`src/rtl/iq_if.sv`:
```
// Fetch-to-decode bundle for the instruction queue: fetch push side, decode pop side,
// and the occupancy/status signals fed back to fetch.
interface iq_if #(
  parameter int ADDR_W = 4
);
  // Push: any nonzero in_instr is a push; there is no fetch-side ready, and fetch backs off on iq_full.
  // Pop: the head entry transfers on a cycle where out_valid && out_ready. The head holds stable while
  // out_valid && !out_ready.
  logic [31:0]     in_instr;
  logic [31:0]     in_pc;
  logic            out_valid;
  logic [31:0]     out_instr;
  logic [31:0]     out_pc;
  logic            out_compressed;
  logic            out_ready;
  logic            iq_full;
  logic [ADDR_W:0] count;
  logic            overflow;

  modport slave (
    input  in_instr, in_pc, out_ready,
    output out_valid, out_instr, out_pc, out_compressed, iq_full, count, overflow
  );

  modport master (
    output in_instr, in_pc, out_ready,
    input  out_valid, out_instr, out_pc, out_compressed, iq_full, count, overflow
  );
endinterface

```
`src/rtl/instr_queue.sv`:
```
// Circular instruction FIFO between fetch and decode. The head entry is shown combinationally.
// iq_full rises early so that fetches already in flight still fit.
module instr_queue #(
  parameter int DEPTH  = 16,
  parameter int ADDR_W = 4,
  parameter int SLACK  = 2
) (
  input  logic clk,
  input  logic rst_n,
  input  logic flush,
  iq_if.slave  bus
);
  localparam logic [ADDR_W:0] DEPTH_C  = (ADDR_W+1)'(DEPTH);
  localparam logic [ADDR_W:0] THRESH_C = (ADDR_W+1)'(DEPTH - SLACK);

  logic [31:0]      mem_instr [DEPTH];
  logic [31:0]      mem_pc    [DEPTH];
  logic [DEPTH-1:0] mem_comp;

  logic [ADDR_W-1:0] head, tail;
  logic [ADDR_W:0]   count;
  logic              overflow;

  logic push, pop, is_full, push_acc, drop, in_comp;
  logic [31:0] in_stored;

  always_comb begin
    push      = (bus.in_instr != 32'h0);
    pop       = (count != '0) && bus.out_ready;
    is_full   = (count == DEPTH_C);
    push_acc  = push && (!is_full || pop);
    drop      = push && is_full && !pop;
    in_comp   = (bus.in_instr[1:0] != 2'b11);
    in_stored = in_comp ? {16'h0, bus.in_instr[15:0]} : bus.in_instr;
  end

  // Storage has no reset: the contents are only observed through the count-gated out_valid.
  always_ff @(posedge clk) begin
    if (!flush && push_acc) begin
      mem_instr[tail] <= in_stored;
      mem_pc[tail]    <= bus.in_pc;
      mem_comp[tail]  <= in_comp;
    end
  end

  always_ff @(posedge clk or negedge rst_n) begin
    if (!rst_n) begin
      head     <= '0;
      tail     <= '0;
      count    <= '0;
      overflow <= 1'b0;
    end else if (flush) begin
      head  <= '0;
      tail  <= '0;
      count <= '0;
    end else begin
      if (push_acc) tail <= tail + 1'b1;
      if (pop)      head <= head + 1'b1;
      if (drop)     overflow <= 1'b1;
      case ({push_acc, pop})
        2'b10:   count <= count + 1'b1;
        2'b01:   count <= count - 1'b1;
        default: count <= count;
      endcase
    end
  end

  assign bus.out_valid      = (count != '0);
  assign bus.out_instr      = mem_instr[head];
  assign bus.out_pc         = mem_pc[head];
  assign bus.out_compressed = mem_comp[head];
  assign bus.iq_full        = (count >= THRESH_C);
  assign bus.count          = count;
  assign bus.overflow       = overflow;
endmodule

```
`src/flat_wrapper.sv`:
```
// flat-port wrapper written by rule: the top's interface ports become plain ports
module instr_queue_flat 
#(
  parameter int DEPTH  = 16,
  parameter int ADDR_W = 4,
  parameter int SLACK  = 2
)
  (clk, rst_n, flush, bus_in_instr, bus_in_pc, bus_out_ready, bus_out_valid, bus_out_instr, bus_out_pc, bus_out_compressed, bus_iq_full, bus_count, bus_overflow);
  iq_if #(.ADDR_W(ADDR_W)) bus_i ();
  input  logic clk;
  input  logic rst_n;
  input  logic flush;
  input wire logic [$bits(bus_i.in_instr)-1:0] bus_in_instr;
  input wire logic [$bits(bus_i.in_pc)-1:0] bus_in_pc;
  input wire logic [$bits(bus_i.out_ready)-1:0] bus_out_ready;
  output wire logic [$bits(bus_i.out_valid)-1:0] bus_out_valid;
  output wire logic [$bits(bus_i.out_instr)-1:0] bus_out_instr;
  output wire logic [$bits(bus_i.out_pc)-1:0] bus_out_pc;
  output wire logic [$bits(bus_i.out_compressed)-1:0] bus_out_compressed;
  output wire logic [$bits(bus_i.iq_full)-1:0] bus_iq_full;
  output wire logic [$bits(bus_i.count)-1:0] bus_count;
  output wire logic [$bits(bus_i.overflow)-1:0] bus_overflow;
  assign bus_i.in_instr = bus_in_instr;
  assign bus_i.in_pc = bus_in_pc;
  assign bus_i.out_ready = bus_out_ready;
  assign bus_out_valid = bus_i.out_valid;
  assign bus_out_instr = bus_i.out_instr;
  assign bus_out_pc = bus_i.out_pc;
  assign bus_out_compressed = bus_i.out_compressed;
  assign bus_iq_full = bus_i.iq_full;
  assign bus_count = bus_i.count;
  assign bus_overflow = bus_i.overflow;
  instr_queue #(.DEPTH(DEPTH), .ADDR_W(ADDR_W), .SLACK(SLACK)) u_core (.clk(clk), .rst_n(rst_n), .flush(flush), .bus(bus_i));
endmodule
```
`config.mk`:
```
export PLATFORM = asap7
export DESIGN_NAME = instr_queue_flat
export DESIGN_NICKNAME = d
export VERILOG_FILES = /design/src/rtl/iq_if.sv /design/src/rtl/instr_queue.sv /design/src/flat_wrapper.sv
export SDC_FILE = /design/constraint.sdc
export NUM_CORES = 1
export LEC_CHECK = 0
export ABC_AREA = 1
export CAP_MARGIN = 20
export CORE_UTILIZATION = 50
export CORNER = TC
export DETAILED_ROUTE_END_ITERATION = 8
export DONT_BUFFER_PORTS = 1
export PLACE_DENSITY = 0.7
export SETUP_SLACK_MARGIN = 2.0
export SKIP_CTS_REPAIR_TIMING = 1
export SLEW_MARGIN = 20
export SYNTH_ARGS = -nofsm -noshare
export SYNTH_HDL_FRONTEND = slang
export SYNTH_SLANG_ARGS = --single-unit
```
`constraint.sdc`:
```
# times in ps, capacitances in fF
create_clock -name clk -period 400 [get_ports clk]
set_input_delay 20 -clock clk [delete_from_list [all_inputs] [get_ports clk]]
set_output_delay 20 -clock clk [all_outputs]
set_load 5 [all_outputs]
```
==> results of run 1 <==
## report_power, final
| group | internal, mW | switching, mW | leakage, nW |
|---|---|---|---|
| clock network | 1.71 | 1.16 | 50.2 |
| logic | 1.51 | 1.99 | 646 |
| registers | 4.02 | 0.290 | 230 |
## layer usage
| layer | vias up | routed length [um] | part of all wire | global-route usage |
|---|---|---|---|---|
| M1 | 21600 | - | - | - |
| M2 | 33700 | 7180 | 0.36 | 0.246 |
| M3 | 2867 | 10500 | 0.52 | 0.232 |
| M4 | 254 | 1840 | 0.092 | 0.0188 |
| M5 | 4 | 476 | 0.024 | 0.0231 |
| M6 | 2 | 0 | 0 | 0 |
| M7 | - | 0 | 0 | 0 |
## cell families (layout without fill, tap and decap cells)
family                   count (synthesis)  count (layout)  synth area share
other                                    1              14         0.0000459
flip-flops                            1054            1054             0.324
AO/OA/AOI/OAI                         2068            2068             0.209
XOR/XNOR                                 5               5          0.000841
buffers and inverters                  868             647            0.0949
AND/OR/NAND/NOR                       2461            2461             0.371
adder cells (fa/ha/maj)                  2               2          0.000428
## final cells by class
class                           instances  area [um^2]
Fill cell                            8672          926
Tie cell                               14        0.612
Multi-Input combinational cell       4536          556
Tap cell                              403         11.8
Clock inverter                          9         1.52
Timing Repair inverter                  4        0.321
Timing Repair Buffer                  467         56.7
Sequential cell                      1054          309
Inverter                               72         3.81
Clock buffer                           95         30.9
## worst paths after layout
check / startpoint / end / slack (ps) / cells after the start
max in group asynchronous: rst_n / u_core.head[3] / 364 / 6
min in group asynchronous: rst_n / u_core.tail[0] / 5 / 6
worst max register to register: u_core.bus.count[3] / u_core.mem_instr[10][5] / 3 / 9
worst max-delay path: u_core.head[0] / bus_out_pc[20] / -92 / 7
worst min register to register: u_core.mem_pc[11][10] / u_core.mem_pc[11][10] / 62 / 2
worst min-delay path: bus_in_instr[3] / u_core.mem_instr[1][3] / 4 / 3
## layout by cell type, fill, tap and decap left out, types with 15 or more instances in the layout
cell type	n
NAND2x1	230
AO21x1	1439
OAI21x1	17
BUFx4f	22
AO221x1	29
BUFx3	150
BUFx2	141
BUFx10	43
AOI221x1	23
NOR2x1	54
BUFx6f	107
OA211x2	137
AND3x1	29
INVx1	66
DFFHQNx1	1040
AO22x2	17
NAND2x2	900
BUFx12f	18
AOI21x1	90
NAND3x2	84
OA21x2	147
BUFx24	63
OAI22x1	15
AO21x2	126
NAND3x1	957
AOI22x1	17
OR3x1	179
## critical path, delay by kind of cell, from the launching register on
family | cells | cell delay (ps)
AND/OR/NAND/NOR | 1 | 55
flip-flops | 1 | 94
buffers and inverters | 3 | 75
AO/OA/AOI/OAI | 3 | 97
## stage by stage
stage                     setup WS [ps]   util
final                             -92.5  0.512
after global routing              -99.0  0.512
after CTS                          -125  0.500
after detailed placement          -4.17  0.483
after global placement            -6.68  0.483
after floorplan                    10.4      -
## flip-flops by register name, summed over array words and instances (netlist names)
name	flops
u_core.mem_instr	512
u_core.mem_pc	512
u_core.mem_comp	16
u_core.bus.count	5
u_core.head	4
u_core.tail	4
u_core.bus.overflow	1
==> metrics.md, run 1 <==
| Metric | Value |
|---|---|
| Final setup margin | `-92.5 ps` |
| Fin crit period | `492 ps` |
| Worst-Margin Slew | `281 ps` |
| TNS Setup | `-3996 ps` |
| Max incr delay on CP | `94 ps` |
| Cells after synthesis | `6459` |
| Worst-path clk slew | `17 ps` |
| Fin area | `971 um^2` |
| Total congestion overflow | `0` |
| Clk buf depth | `3` |
| Post-DRT Antenna Nets | `0` |
| Fmax | `2030 MHz` |
| Layout cell share with drive strength beyond 1 | `0.324` |
| Crit path max fanout | `77` |
| Routability Congestion | `0.548` |
| Wire length per cell | `3.00 um` |
| Hold_ws | `4.10 ps` |
| Crit path kind | `register to primary output` |
| Clk_skew | `12.3 ps` |
| CTS HTree Levels | `2` |
| Mapped Avg Cell Area | `0.148 um^2` |
| Wire length of the first global-routing pass | `29300 um` |
| Initial Utilization | `0.503` |
| HPWL Detailed | `11700 um` |
| Slowest cell on the critical path | `DFFASRHQNx1` |
| I/O Pins | `141` |
| Post-synth top area share | `0.318` |
| Initial drt markers | `1348` |
| Placed cell count | `6362` |
| Via count | `58400` |
| CTS root buffer | `BUFx16f` |
| Post-synth top flop | `DFFHQNx1` |
| I/O Buffers | `0` |
| Total of max-cap violations | `0` |
| Core region area | `0.00190 mm^2` |
| Ranking of synthesized cells by area | `DFFHQNx1 (32%), NAND3x1 (16%), NAND2x2 (14%), AO21x1 (13%), BUFx2 (3.8%)` |
| Die area | `0.00209 mm^2` |
| Post-synth cell types | `39` |
| # setup viols final | `65` |
| Yosys reg bits | `1054` |
| Leak pwr | `926 nW` |
| Critical Path End Type | `primary output` |
| TritonCTS buffer count | `59` |
| ANT cells | `0` |
| Nets@finish | `6278` |
| Largest net degree at the start of global routing | `136` |
| Vias per std cell | `8.78` |
| Critical-path cell list | `INVx11, BUFx3, BUFx10, OR3x1, OA211x2, AO21x1, OAI21x1` |
| Cell Area, Placed | `916 um^2` |
| Clk sink count | `1054` |
| Failing checks | `setup timing` |
| Final non-filler cell total | `6654` |
| VDD IR max | `9710 uV` |
| TritonRoute pass-1 iters | `6` |
| Synth top cells by count | `AO21x1 (1462), DFFHQNx1 (1040), NAND3x1 (958)` |
| Leading cell type by number of instances after synthesis | `AO21x1` |
| Hold Crit Class | `input pin to register` |
| Area leader, netlist | `DFFHQNx1` |
| Die X | `45.7 um` |
| Fin crit share | `1.23` |
| Worst setup SP type | `register` |
| CP required | `380 ps` |
| Total Wirelength | `20000 um` |
| Syn-to-layout area delta | `1.79%` |
| Post-Syn Area | `954 um^2` |
| CTS tree | `built` |
| Status | `complete, but fails checks` |
| Worst path arrival time | `472 ps` |
| Total design power | `10.7 mW` |
| Tot GR Track Use | `0.108` |
| # DRC | `0` |
| Fraction of registers with async set/reset | `0.0133` |
| Final slew viol count | `0` |
| PD cells | `11000 mW/mm^2` |
| Die Y | `45.7 um` |
| Skew-Pair Late Insertion Delay | `100 ps` |
| Vias in the first global route | `52500` |
| RSZ-0062 raised after global routing | `true` |
| Register area share after synthesis | `0.324` |
| Slew headroom | `0.121` |
| Row count | `161` |
| Synth warn | `1` |
| Final hold viol count | `0` |
Power figures use the tool's default switching activity.
==> run 2, diff against run 1 <==
Clock period 400 ps to 430 ps, I/O delays scaled along.
==> run 2 against run 1 <==
  * Critical endpoint is now bus_out_pc[6]
  * Cell area increased by 0.23%
  * Core utilization increased by 0.12 points
  * The run ends with slew limit, setup timing unresolved
  * Sequential power fell by 7.0%
  * Critical path depth down 1
  * Hold slack got worse by 3.1 ps
  * Global-route usage barely moved
  * Clock skew is essentially flat
==> metrics.md, run 2 (synthesis gave the netlist of run 1 again) <==
| Metric | Value |
|---|---|
| Status | `complete, but fails checks` |
| Failing checks | `slew limit, setup timing` |
| Row count | `161` |
| I/O Buffers | `0` |
| Fill cells | `8651` |
| Clk buf depth | `3` |
| Clk sink count | `1054` |
| Final non-filler cell total | `6677` |
| Skew-Pair Late Insertion Delay | `100 ps` |
| Die X | `45.7 um` |
| Final hold viol count | `0` |
| Placed cell count | `6365` |
| CTS HTree Levels | `2` |
| Leak pwr | `939 nW` |
| Layout cell share with drive strength beyond 1 | `0.326` |
| Routability Congestion | `0.545` |
| Syn-to-layout area delta | `2.02%` |
| Largest net degree at the start of global routing | `182` |
| CTS tree | `built` |
| Worst Hold End | `u_core.mem_instr[1][15]` |
| Crit path max fanout | `63` |
| TritonCTS buffer count | `57` |
| Slew headroom | `-0.211` |
| Initial drt markers | `1425` |
| Post-DRT Antenna Nets | `0` |
| ANT cells | `0` |
| Critical Path End Type | `primary output` |
| Nets@finish | `6299` |
| Core region area | `0.00190 mm^2` |
| Regs by FF count | `u_core.mem_instr (512), u_core.mem_pc (512), u_core.mem_comp (16)` |
| Die area | `0.00209 mm^2` |
| Initial Utilization | `0.503` |
| R2r endpoint | `u_core.mem_instr[10][14]` |
| VDD IR max | `10400 uV` |
| TNS Setup | `-737 ps` |
| Most frequent cells in the layout | `AO21x1 (1439), DFFHQNx1 (1040), NAND3x1 (958)` |
| PD cells | `10200 mW/mm^2` |
| RSZ-0062 raised after global routing | `true` |
| Worst setup SP type | `register` |
| Hold Crit Start | `bus_in_instr[15]` |
| Worst-Margin Slew | `387 ps` |
| Wire length per cell | `3.03 um` |
| Via count | `58600` |
| Vias in the first global route | `52400` |
| Wire length of the first global-routing pass | `29300 um` |
| Hold Crit Class | `input pin to register` |
| I/O Pins | `141` |
| Fmax | `2160 MHz` |
| Reg2Reg Setup Slack | `-14 ps` |
| RR Startpoint | `u_core.tail[0]` |
| Fin crit share | `1.07` |
| CTS root buffer | `BUFx16f` |
| Clk_skew | `12.3 ps` |
| Worst-path clk slew | `24 ps` |
| Fin crit period | `462 ps` |
| Worst R2R Path Depth | `5` |
| Final setup margin | `-32.2 ps` |
| Total congestion overflow | `0` |
| Commonest non-fill, non-tap cell in the layout | `AO21x1` |
| # DRC | `0` |
| Total of max-cap violations | `0` |
| Final slew viol count | `44` |
| Total design power | `9.88 mW` |
| HPWL Detailed | `11700 um` |
| Die Y | `45.7 um` |
| # setup viols final | `62` |
| Tot GR Track Use | `0.107` |
| Critical path origin | `u_core.head[2]` |
| TritonRoute pass-1 iters | `4` |
| Hold path cells | `3` |
| Total Wirelength | `20200 um` |
| CP required | `409 ps` |
| Crit path kind | `register to primary output` |
| Worst path arrival time | `441 ps` |
| Vias per std cell | `8.77` |
run 2: cell types whose count changed in the layout (fill, tap and decap cells not counted), moves of 5 or more:
cell / delta
INVx6: +5
BUFx10: -12
BUFx16f: +5
BUFx6f: +25
BUFx2: +11
BUFx3: -5
run 2: worst max-delay path, stage by stage, from the launching register on:
cell and delay [ps]:
DFFASRHQNx1 63, BUFx6f 26, BUFx6f 28, OA211x2 93, AOI22x1 17, AO22x2 27
BUFx6f 21
run 2: area by class of cell:
class                      instances  area (um^2)  share of cell area
tie                               14        0.612            0.000629
clock buffer                      99         31.1              0.0320
sequential                      1054          309               0.317
timing repair buffer             486         59.6              0.0613
inverter                          72         3.72             0.00382
clock inverter                     5        0.481            0.000495
timing repair inverter             8        0.831            0.000854
multi-input combinational       4536          556               0.572
tap                              403         11.8              0.0121
run 2: worst max-delay path by stage:
stage,endpoint,cells past startpoint
after floorplan,u_core.bus.count[3],10
after global placement,bus_out_pc[29],7
after detailed placement,bus_out_pc[29],7
after CTS,bus_out_pc[29],7
after global routing,bus_out_pc[6],6
final,bus_out_pc[6],6
run 2: power breakdown:
| part | internal [mW] | total [mW] | switching [mW] |
|---|---|---|---|
| Sequential | 3.74 | 4.01 | 0.269 |
| Combinational | 1.37 | 3.22 | 1.85 |
| Clock | 1.59 | 2.65 | 1.06 |
| Total | 6.70 | 9.88 | 3.18 |
run 2: metal layers:
| metal | vias up | wire length, um | GRT usage |
|---|---|---|---|
| M1 | 21600 | - | - |
| M2 | 33500 | 7260 | 0.246 |
| M3 | 3144 | 10600 | 0.232 |
| M4 | 281 | 1890 | 0.0180 |
| M5 | 2 | 520 | 0.0235 |
| M6 | 0 | 0 | 0 |
| M7 | - | 0 | 0 |
run 2: through the flow:
step | area [um^2] | setup WS, ps | hold WS [ps] | util
CTS | 947 | -87.5 | -118 | 0.499
global placement | 915 | 32.0 | 0.841 | 0.483
detailed placement | 916 | 29.6 | 0.711 | 0.483
global route | 973 | -43.6 | -0.139 | 0.513
floorplan | 954 | 29.5 | 0.337 | -
finish | 973 | -32.2 | 1.03 | 0.513
==> run 3, diff against run 2 <==
Settings changed: CORE_ASPECT_RATIO set to 0.8.
==> run 3 against run 2 <==
  * The flow finishes with violations (setup timing)
  * Hold slack better by 3.8 ps
  * Critical endpoint is now bus_out_pc[15]
  * Combinational power hardly changed
  * Cell count is 0.84% lower
  * Sequential power hardly changed
  * Critical path depth is 1 higher
  * Non-clock buffer count is 9 lower
  * Largest cell class unchanged
  * Register-to-register slack better by 48 ps
==> metrics.md, run 3 (synthesis gave the netlist of run 1 again) <==
| Metric | Value |
|---|---|
| Via count | `58600` |
| Total design power | `9.88 mW` |
| Row count | `144` |
| Reg2Reg Setup Slack | `33 ps` |
| Nets@finish | `6286` |
| Initial Utilization | `0.503` |
| # DRC | `0` |
| Slew headroom | `0.182` |
| Total congestion overflow | `0` |
| CTS HTree Levels | `2` |
| TritonCTS buffer count | `55` |
| M2 GRT Util | `0.262` |
| Largest net degree at the start of global routing | `111` |
| Fill cells | `8600` |
| Die X | `50.8 um` |
| Clk_skew | `11.5 ps` |
| Leak pwr | `932 nW` |
| VDD IR max | `7650 uV` |
| Fin crit period | `458 ps` |
| HPWL Detailed | `11600 um` |
| Max incr delay on CP | `61 ps` |
| DRT M2 WL | `7530 um` |
| Post-DRT Antenna Nets | `0` |
| Hold_ws | `4.80 ps` |
| ANT cells | `0` |
| Worst-Margin Slew | `262 ps` |
| Regs by FF count | `u_core.mem_instr (512), u_core.mem_pc (512), u_core.mem_comp (16)` |
| Critical Path End Type | `primary output` |
| Total Wirelength | `20100 um` |
| Wire length of the first global-routing pass | `29400 um` |
| Commonest non-fill, non-tap cell in the layout | `AO21x1` |
| Status | `complete, but fails checks` |
| Hold Crit Start | `bus_in_pc[11]` |
| Vias per std cell | `8.86` |
| CP required | `409 ps` |
| Crit path top cell by count | `BUFx6f` |
| Hold Crit Class | `input pin to register` |
| M4 usage | `0.0179` |
| Syn-to-layout area delta | `1.79%` |
| Final slew viol count | `0` |
| Fin crit share | `1.07` |
| Die area | `0.00209 mm^2` |
| Vias in the first global route | `52200` |
| Slowest cell on the critical path | `DFFASRHQNx1` |
| Die Y | `41.1 um` |
| I/O Buffers | `0` |
| Critical-path cell list | `BUFx6f, BUFx12f, OR3x1, OA211x2, AOI22x1, AO22x2, BUFx6f` |
| Final setup margin | `-28.4 ps` |
| Total of max-cap violations | `0` |
| Layout cell share with drive strength beyond 1 | `0.324` |
| Crit path max fanout | `92` |
| Core region area | `0.00190 mm^2` |
| Fmax | `2180 MHz` |
| FF+latch area | `309 um^2` |
| Tot GR Track Use | `0.107` |
| Routability Congestion | `0.543` |
| Final hold viol count | `0` |
| Worst path arrival time | `437 ps` |
| Initial drt markers | `1460` |
| M3 WL post-DR | `10200 um` |
| PD cells | `10200 mW/mm^2` |
| Worst setup SP type | `register` |
| TritonRoute pass-1 iters | `6` |
| Skew-Pair Late Insertion Delay | `97 ps` |
| Wire length per cell | `3.03 um` |
| # setup viols final | `49` |
| M3 Resource Use GR | `0.226` |
| Crit path kind | `register to primary output` |
| Worst-path clk slew | `19 ps` |
| Clk sink count | `1054` |
| Multi-input gate area | `556 um^2` |
| CTS root buffer | `BUFx16f` |
| Critical path origin | `u_core.head[1]` |
| Layer with the highest usage | `M2` |
| Most frequent cells in the layout | `AO21x1 (1439), DFFHQNx1 (1040), NAND3x1 (958)` |
| RR Startpoint | `u_core.bus.count[3]` |
| CTS tree | `built` |
| M4 Wirelength | `2000 um` |
| RSZ-0062 raised after global routing | `true` |
| Clk buf depth | `3` |
| Failing checks | `setup timing` |
| Dpl ws | `40.8 ps` |
| I/O Pins | `141` |
==> run 3: worst max-delay path, delay by kind of cell (launching register included) <==
| kind | cells | cell delay, ps |
|---|---|---|
| AOI/OAI and AO/OA | 3 | 84 |
| and+or+nand+nor | 1 | 54 |
| buffers and inverters | 3 | 79 |
| DFF | 1 | 61 |
==> run 3: power breakdown <==
group / internal (mW) / total [mW] / leakage, nW / switching (mW)
clock: 1.58 / 2.66 / 50.2 / 1.07
sequential: 3.74 / 4.01 / 230 / 0.268
combinational: 1.38 / 3.21 / 652 / 1.84
total: 6.70 / 9.88 / 932 / 3.18
==> run 3: cell type report <==
type | instances | area share
repair buffers | 477 | 0.0598
flip-flops and latches | 1054 | 0.318
inverters | 72 | 0.00377
repair inverters | 6 | 0.000841
clock buffers | 91 | 0.0314
well taps | 361 | 0.0108
clock inverters | 10 | 0.00180
tie cells | 14 | 0.000631
multi-input cells | 4536 | 0.573
==> run 3: through the flow <==
step	instance area [um^2]	TNS [ps]	utilization	cells
after floorplan	954	0	-	6472
after global placement	913	0	0.482	6323
after detailed placement	913	0	0.482	6323
after CTS	945	-3583	0.499	6424
after global routing	971	-1320	0.512	6621
final	971	-577	0.512	6621
==> run 3: metal layers <==
layer | vias up | part of all wire
M2 | 33600 | 0.37
M5 | 2 | 0.017
M3 | 3121 | 0.51
M6 | 0 | 0.00010
M7 | - | 0
M4 | 267 | 0.10
M1 | 21600 | -
==> run 3: worst paths after layout <==
| path | end | cells past startpoint |
|---|---|---|
| max | bus_out_pc[15] | 7 |
| min | u_core.mem_pc[10][11] | 3 |
| max reg2reg | u_core.mem_pc[2][26] | 10 |
| min reg2reg | u_core.mem_instr[2][28] | 2 |
| max in group asynchronous | u_core.head[2] | 6 |
| min in group asynchronous | u_core.bus.count[4] | 6 |
